### src/rtl/clkdiv_pkg.sv
// clkdiv_pkg: shared types and helpers for the
// multi-channel integer clock divider.
package clkdiv_pkg;

  localparam int CH_DEF = 4;
  localparam int W_DEF  = 16;

  typedef enum logic {
    IDLE = 1'b0,
    RUN  = 1'b1
  } state_e;

  // Ratios below 2 cannot produce a divided clock.
  function automatic logic ratio_ok(
    input logic [31:0] r
  );
    return r >= 32'd2;
  endfunction

endpackage

### src/rtl/clkdiv_chan.sv
// clkdiv_chan: one divider channel, period R,
// high ceil(R/2), changes only at boundaries.
module clkdiv_chan
  import clkdiv_pkg::*;
#(
  parameter int W = W_DEF
) (
  input  logic         clk,
  input  logic         rst,
  input  logic         sync_i,
  input  logic         en_i,
  input  logic [W-1:0] ratio_i,
  output logic         clk_o,
  output logic         tick_o,
  output logic         active_o
);

  state_e       state_q, state_d;
  logic [W-1:0] cnt_q, cnt_d;
  logic [W-1:0] cur_q, cur_d;
  logic         out_q, out_d;
  logic         tick_q, tick_d;

  logic [W:0]   hi;
  logic [W-1:0] cnt_inc;
  logic         last;
  logic         go;
  logic         bound;

  // Next-state: restart or stop at boundaries, else advance.
  always_comb begin
    state_d = state_q;
    cnt_d   = cnt_q;
    cur_d   = cur_q;
    out_d   = out_q;
    tick_d  = 1'b0;
    hi      = ({1'b0, cur_q} + {{W{1'b0}}, 1'b1}) >> 1;
    cnt_inc = cnt_q + {{(W-1){1'b0}}, 1'b1};
    last    = (cnt_q == (cur_q - {{(W-1){1'b0}}, 1'b1}));
    go      = en_i && ratio_ok(32'(ratio_i));
    bound   = sync_i || (state_q == IDLE) || last;
    if (bound) begin
      if (go) begin
        state_d = RUN;
        cnt_d   = '0;
        cur_d   = ratio_i;
        out_d   = 1'b1;
        tick_d  = 1'b1;
      end else begin
        state_d = IDLE;
        cnt_d   = '0;
        out_d   = 1'b0;
      end
    end else begin
      cnt_d = cnt_inc;
      out_d = ({1'b0, cnt_inc} < hi);
    end
  end

  // State register with synchronous reset.
  always_ff @(posedge clk) begin
    if (rst) begin
      state_q <= IDLE;
      cnt_q   <= '0;
      cur_q   <= '0;
      out_q   <= 1'b0;
      tick_q  <= 1'b0;
    end else begin
      state_q <= state_d;
      cnt_q   <= cnt_d;
      cur_q   <= cur_d;
      out_q   <= out_d;
      tick_q  <= tick_d;
    end
  end

  assign clk_o    = out_q;
  assign tick_o   = tick_q;
  assign active_o = (state_q == RUN);

endmodule

### src/rtl/clkdiv_multi.sv
// clkdiv_multi: CH independent dividers sharing
// reset and the phase-alignment strobe.
module clkdiv_multi
  import clkdiv_pkg::*;
#(
  parameter int CH = CH_DEF,
  parameter int W  = W_DEF
) (
  input  logic          I_ref_clk,
  input  logic          I_rst,
  input  logic [CH-1:0] I_clk_en,
  input  logic [CH*W-1:0] I_div_ratio,
  input  logic          I_sync,
  output logic [CH-1:0] O_clk_out,
  output logic [CH-1:0] O_tick,
  output logic [CH-1:0] O_active
);

  for (genvar c = 0; c < CH; c++) begin : g_ch
    clkdiv_chan #(
      .W(W)
    ) u_chan (
      .clk     (I_ref_clk),
      .rst     (I_rst),
      .sync_i  (I_sync),
      .en_i    (I_clk_en[c]),
      .ratio_i (I_div_ratio[c*W +: W]),
      .clk_o   (O_clk_out[c]),
      .tick_o  (O_tick[c]),
      .active_o(O_active[c])
    );
  end

endmodule
### config.mk
export PLATFORM = ihp-sg13g2
export DESIGN_NAME = clkdiv_multi
export DESIGN_NICKNAME = d
export VERILOG_FILES = /design/src/rtl/clkdiv_pkg.sv /design/src/rtl/clkdiv_chan.sv /design/src/rtl/clkdiv_multi.sv
export SDC_FILE = /design/constraint.sdc
export NUM_CORES = 1
export LEC_CHECK = 0
export BUFFER_PORTS_ARGS = -buffer_cell sg13g2_buf_2
export CORE_ASPECT_RATIO = 1.25
export CORE_MARGIN = 20
export CORE_UTILIZATION = 35
export CTS_BUF_LIST = sg13g2_buf_4
export DETAILED_ROUTE_END_ITERATION = 16
export GPL_TIMING_DRIVEN = 0
export HOLD_SLACK_MARGIN = 0.06
export PLACE_DENSITY_LB_ADDON = 0.2
export SLEW_MARGIN = 15
export SYNTH_ARGS = -nofsm -noshare
export SYNTH_HDL_FRONTEND = slang
export SYNTH_SLANG_ARGS = --single-unit
### constraint.sdc
create_clock -name I_ref_clk -period 2.3 [get_ports I_ref_clk]
set_clock_uncertainty 0.1 [all_clocks]
set_input_delay 0.23 -clock I_ref_clk [delete_from_list [all_inputs] [get_ports I_ref_clk]]
set_output_delay 0.23 -clock I_ref_clk [all_outputs]
set_load 0.005 [all_outputs]
## Word level (Yosys, flattened, before mapping)

Index checks and enable logic that the tools add are counted.

- Register bits: 140
- Word-level logic and storage cells: 84

- Add/subtract/negate cells: 12
- $lt $le $gt $ge: 8
- Equal/unequal tests: 4
- Multiplexer cells: 8
- Bitwise gates (word level): 8
- Reduce and logical (&&, ||, !) cells: 24

Operators by type and width:

| kind | count |
|---|---|
| 16-bit by 1-bit adder with 17-bit output (second input constant) | 4 |
| 16-bit by 1-bit adder with 16-bit output (second input constant) | 4 |
| 16-bit == test | 4 |
| 16-bit by 2-bit >= comparator with 1-bit output (second input constant) | 4 |
| 16-bit less-than comparator | 4 |
| 16-bit by 1-bit subtractor with 16-bit output (second input constant) | 4 |
| 2-bit OR reduction | 8 |
| 1-bit logical OR | 8 |
| 1-bit two-way mux | 8 |
| 1-bit inverter | 8 |
| 2-bit AND reduction | 4 |
| 1-bit logical AND | 4 |

## Depth between registers and ports, before layout

- Depth after elaboration: 5
- Depth in mapped cells: 17
- Mapped depth without buffers: 10

## By module

From an unflattened synthesis, not the netlist that was laid out.

- Cell total of the unflattened synthesis: 1,788
- Area total of the unflattened synthesis: 23,520.4 µm²

Modules (own cells, without submodules):

| module | instances | cells each | area each (µm²) | seq. area each (µm²) |
|---|---|---|---|---|
| clkdiv_chan | 4 | 447 | 5,880.1 | 1,714.6 |

## Worst setup path after synthesis

Ideal clock, no wire load.

- Kind: register to register
- From: reg g_ch[0].u_chan.cur_q[0]
- To: reg g_ch[0].u_chan.cur_q[10]
- Arrival: 1.678 ns
- Path slack: 0.396 ns
- Stages on the path, launching flop included: 15
- Period minus slack after synthesis: 1.904 ns
- Cells stage by stage: dfrbpq_1 > buf_8 > or4_1 > buf_4 > nor4_2 > nand2_1 > mux2_1 > or4_1 > a221oi_1 > nor3_2 > nor2_1 > buf_4 > buf_8 > nand2_1 > a21oi_1

- Longest elaborated chain between the ends: 4

RTL lines:

| what | line | text |
|---|---|---|
| start: declaration | clkdiv_chan.sv:20 | `logic [W-1:0] cur_q, cur_d;` |
| start signal: assignment | clkdiv_chan.sv:71 | `cur_q <= cur_d;` |
| 16-bit by 1-bit subtractor with 16-bit output | clkdiv_chan.sv:39 | `last = (cnt_q == (cur_q - {{(W-1){1'b0}}, 1'b1}));` |
| 16-bit == test | clkdiv_chan.sv:39 |  |
| 1-bit logical OR | clkdiv_chan.sv:41 | `bound = sync_i \|\| (state_q == IDLE) \|\| last;` |
| 2-bit AND reduction (no line) | -- |  |

No other way between the ends.
A chain may end at the register's enable or synchronous reset.

## Worst setup path after layout

- From: reg g_ch[0].u_chan.cur_q[0]
- To: reg g_ch[0].u_chan.cur_q[12]

Same word-level chain as after synthesis.

==> results by group <==
Power
  • Combinational Power Share: 0.169
  • Leakage power: about 2400 nW
  • Pwr per Cell Area: slightly above 200 nW/µm²
  • VDD IR-drop max: around 5.4 mV
  • Clk network pwr share: 0.256
  • Power share of the sequential group: 0.575
  • P_int: between 4 and 5 mW
  • Switch share: 0.212
  • P_sw: around 1.3 mW

Logic synthesis
  • Most frequent cell after synthesis: o21ai_1
  • Post-Syn Instances: 1787
  • Post-synthesis compound-gate area fraction: 0.170
  • Ranking of synthesized cells by area: dfrbpq_1 (30%), o21ai_1 (6.7%), xnor2_1 (6.3%)
  • Post-synthesis mux area share: 0.0134
  • Post-synth top area cell: dfrbpq_1
  • Post-synthesis area per instance: between 10 and 15 µm²
  • Netlist cell types: 36
  • Commonest cells post-synth: o21ai_1 (170), nand2_1 (160), a21oi_1 (158)
  • Xor and xnor area share after synthesis: 0.0903
  • Synth top area share: 0.298
  • Post-Syn Area: around 23000 µm²
  • Seq/Total Area, Yosys: 0.298
  • #FFs+latches synth: 140
  • Ys Warns: 1
  • Top_reg_cell synth: dfrbpq_1
  • Post-synthesis simple-gate area fraction: 0.299
  • Largest family of logic cells by synthesized area: simple AND/OR/NAND/NOR gates

Floorplan
  • Initial Utilization: 0.354
  • DIE AREA: roughly 88000 µm²
  • Die X: ~270 µm
  • Cell Rows: between 70 and 80
  • Core area: between 60000 and 70000 µm²
  • Die Ht: 326 µm
  • Ports: between 80 and 90
  • TAP cells: 0

Global routing
  • Grt Metal3 use: 0.109
  • First-pass GRT wire length: 83.1 mm
  • Busiest layer in global routing: Metal2
  • Metal4 Track Usage GR: 0.000488
  • GRT Total Usage: 0.0780
  • GR Overflow Total: 0
  • GR Layer Usage Metal2: 0.214
  • Initial antenna violation count: 1
  • Largest net degree at the start of global routing: 17
  • Number of global-route vias before repair: 13000

Cells and area
  • FILL cells: about 4100
  • Layout net count: roughly 2400
  • Syn-to-layout area delta: 24.1%
  • Reg area: 6870 µm²
  • Share of post-route cells with drive strength above 1: 0.168
  • Area of the multi-input gates: between 10000 and 15000 µm²
  • Post-route cell area: about 29000 µm²
  • Diode count: 0

Worst setup path
  • CP Launch Type: register
  • Critical path peak fanout: 8
  • Capturing element type of the critical path: register
  • R2r startpoint: g_ch[0].u_chan.cur_q[0]$_SDFFE_PP0P_
  • Critical path required time: ~2.5 ns
  • Critical path type: register to register
  • CP Launch Point: g_ch[0].u_chan.cur_q[0]$_SDFFE_PP0P_
  • CP arrival: approximately 2.4 ns

STA
  • Fin crit share: 0.967
  • Hold Worst Slack: around 0.10 ns
  • Slew Viols, Final: 0
  • Max_slew headroom: 0.862
  • Max-fanout violation count: 1
  • Max Freq: between 400 and 500 MHz
  • Final min period: between 2 and 2.5 ns
  • RSZ-0062 raised after global routing: true
  • # setup viols final: 0
  • Fin. Hold Viols: 0
  • Slew @ Worst Pin: 0.347 ns

Clocking
  • H-Tree Depth: 5
  • CTS root buf: buf_4
  • Clk slew on worst S/H paths: ~0.04 ns
  • Worst-skew pair later-pin latency: 0.42 ns
  • CTS tree: built
  • Clock buffer depth: 3
  • CTS Sinks: 140
  • CTS buffer count: slightly below 50

Status
  • Status: finished with violations
  • Failing checks: max-fanout violations

Placed design
  • Placement Cell Area: 25400 µm²
  • I/O Buffers: 80
  • Post-DP HPWL: slightly above 40 mm
  • Placer Congestion: about 0.54

Job
  • Max-Cap Viols: 0

Worst hold path
  • HP Class: primary input to register
  • HP Start: I_clk_en[0]

Route
  • Via count: ~14000
  • DRC Markers: 0
  • WL final: ~54 mm
  • Initial DRT Pass Iterations: 5
  • Routed Antenna Nets: 0
  • Via density: about 5.9
  • Initial DRC count: around 660
  • Drt wl/cell: roughly 23 µm
## routing by layer
metal / routed length (µm) / vias to the layer above
Metal1: - / 7000
Metal2: 30300 / 6171
Metal3: 21000 / 430
Metal4: 2280 / 7
Metal5: 33 / -
## flip-flops by register name, summed over array words and instances (netlist names)
register / cells
g_ch.u_chan.cnt_q: 64
g_ch.u_chan.cur_q: 64
g_ch.u_chan.active_o: 4
g_ch.u_chan.clk_o: 4
g_ch.u_chan.tick_o: 4
## cell families after synthesis
group / Yosys count
and+or+nand+nor: 753
AOI/OAI and AO/OA: 402
buffers and inverters: 331
xor gates and xnor gates: 143
DFF: 140
muxes: 17
other: 1
## timing repair
item                                    in CTS  in global routing
pin swaps                                   17                 58
resized for setup                           53                114
endpoints found under the setup margin      90                 93
setup buffers                               17                 60
hold endpoints to repair                    67                  1
hold buffers                                66                  1
## power by group through the flow
| stage | clock network (mW) | registers (mW) | logic [mW] |
|---|---|---|---|
| after floorplan | 0 | 3.43 | 0.593 |
| after global placement | 0 | 3.43 | 0.794 |
| after detailed placement | 0 | 3.43 | 0.838 |
| after CTS | 1.56 | 3.39 | 0.939 |
| after global routing | 1.68 | 3.40 | 1.10 |
| final | 1.51 | 3.40 | 0.998 |
## layout make-up
type,instances,area share
Clock inverter,12,0.00229
Timing Repair Buffer,321,0.124
Clock buffer,49,0.0249
Buffer,237,0.0873
Tie cell,140,0.0356
Inverter,75,0.0143
Multi-Input combinational cell,1315,0.471
Sequential cell,140,0.241
## critical path, stage by stage, from the launching register on
cell	delay [ns]
dfrbpq_1	0.19
buf_8	0.08
or4_1	0.20
buf_8	0.09
buf_1	0.09
nor3_2	0.15
xor2_1	0.14
a221oi_1	0.09
or4_1	0.21
a221oi_1	0.12
nor3_2	0.09
buf_1	0.09
nor2_2	0.08
buf_8	0.10
buf_8	0.07
buf_8	0.08
nand2_2	0.06
a21oi_1	0.07
## final timing paths
check / depth (start not counted) / slack, ns / to
worst min register to register: 2 / 0.22 / g_ch[1].u_chan.cnt_q[0]$_SDFF_PP0_
worst min-delay path: 5 / 0.10 / g_ch[0].u_chan.active_o$_SDFFE_PP0P_
worst max-delay path: 17 / 0.08 / g_ch[0].u_chan.cur_q[12]$_SDFFE_PP0P_
worst max register to register: 17 / 0.08 / g_ch[0].u_chan.cur_q[12]$_SDFFE_PP0P_
## metrics by stage
stage | setup slack (ns) | setup TNS (ns) | util | power, mW | cells
2_1_floorplan | 0.396 | 0 | - | 4.02 | 1926
3_5_place_dp | -0.379 | -13.30 | 0.392 | 4.27 | 2103
5_1_grt | -0.0636 | -0.407 | 0.440 | 6.18 | 2289
6_report | 0.0770 | 0 | 0.440 | 5.92 | 2289
3_3_place_gp | 0.0517 | 0 | 0.381 | 4.22 | 2006
4_1_cts | -0.00235 | -0.00235 | 0.426 | 5.89 | 2245
## layout by cell type, fill, tap and decap left out, types with 57 or more instances in the layout
| master | count |
|---|---|
| buf_2 | 165 |
| nand3_1 | 57 |
| inv_1 | 87 |
| xnor2_1 | 99 |
| dlygate4sd3_1 | 67 |
| a21oi_1 | 148 |
| tiehi | 140 |
| dfrbpq_1 | 133 |
| o21ai_1 | 170 |
| nand4_1 | 64 |
| nor2_1 | 137 |
| buf_1 | 242 |
| buf_4 | 95 |
| nand2_1 | 138 |
No activity file was read; power rests on OpenSTA's default activity.
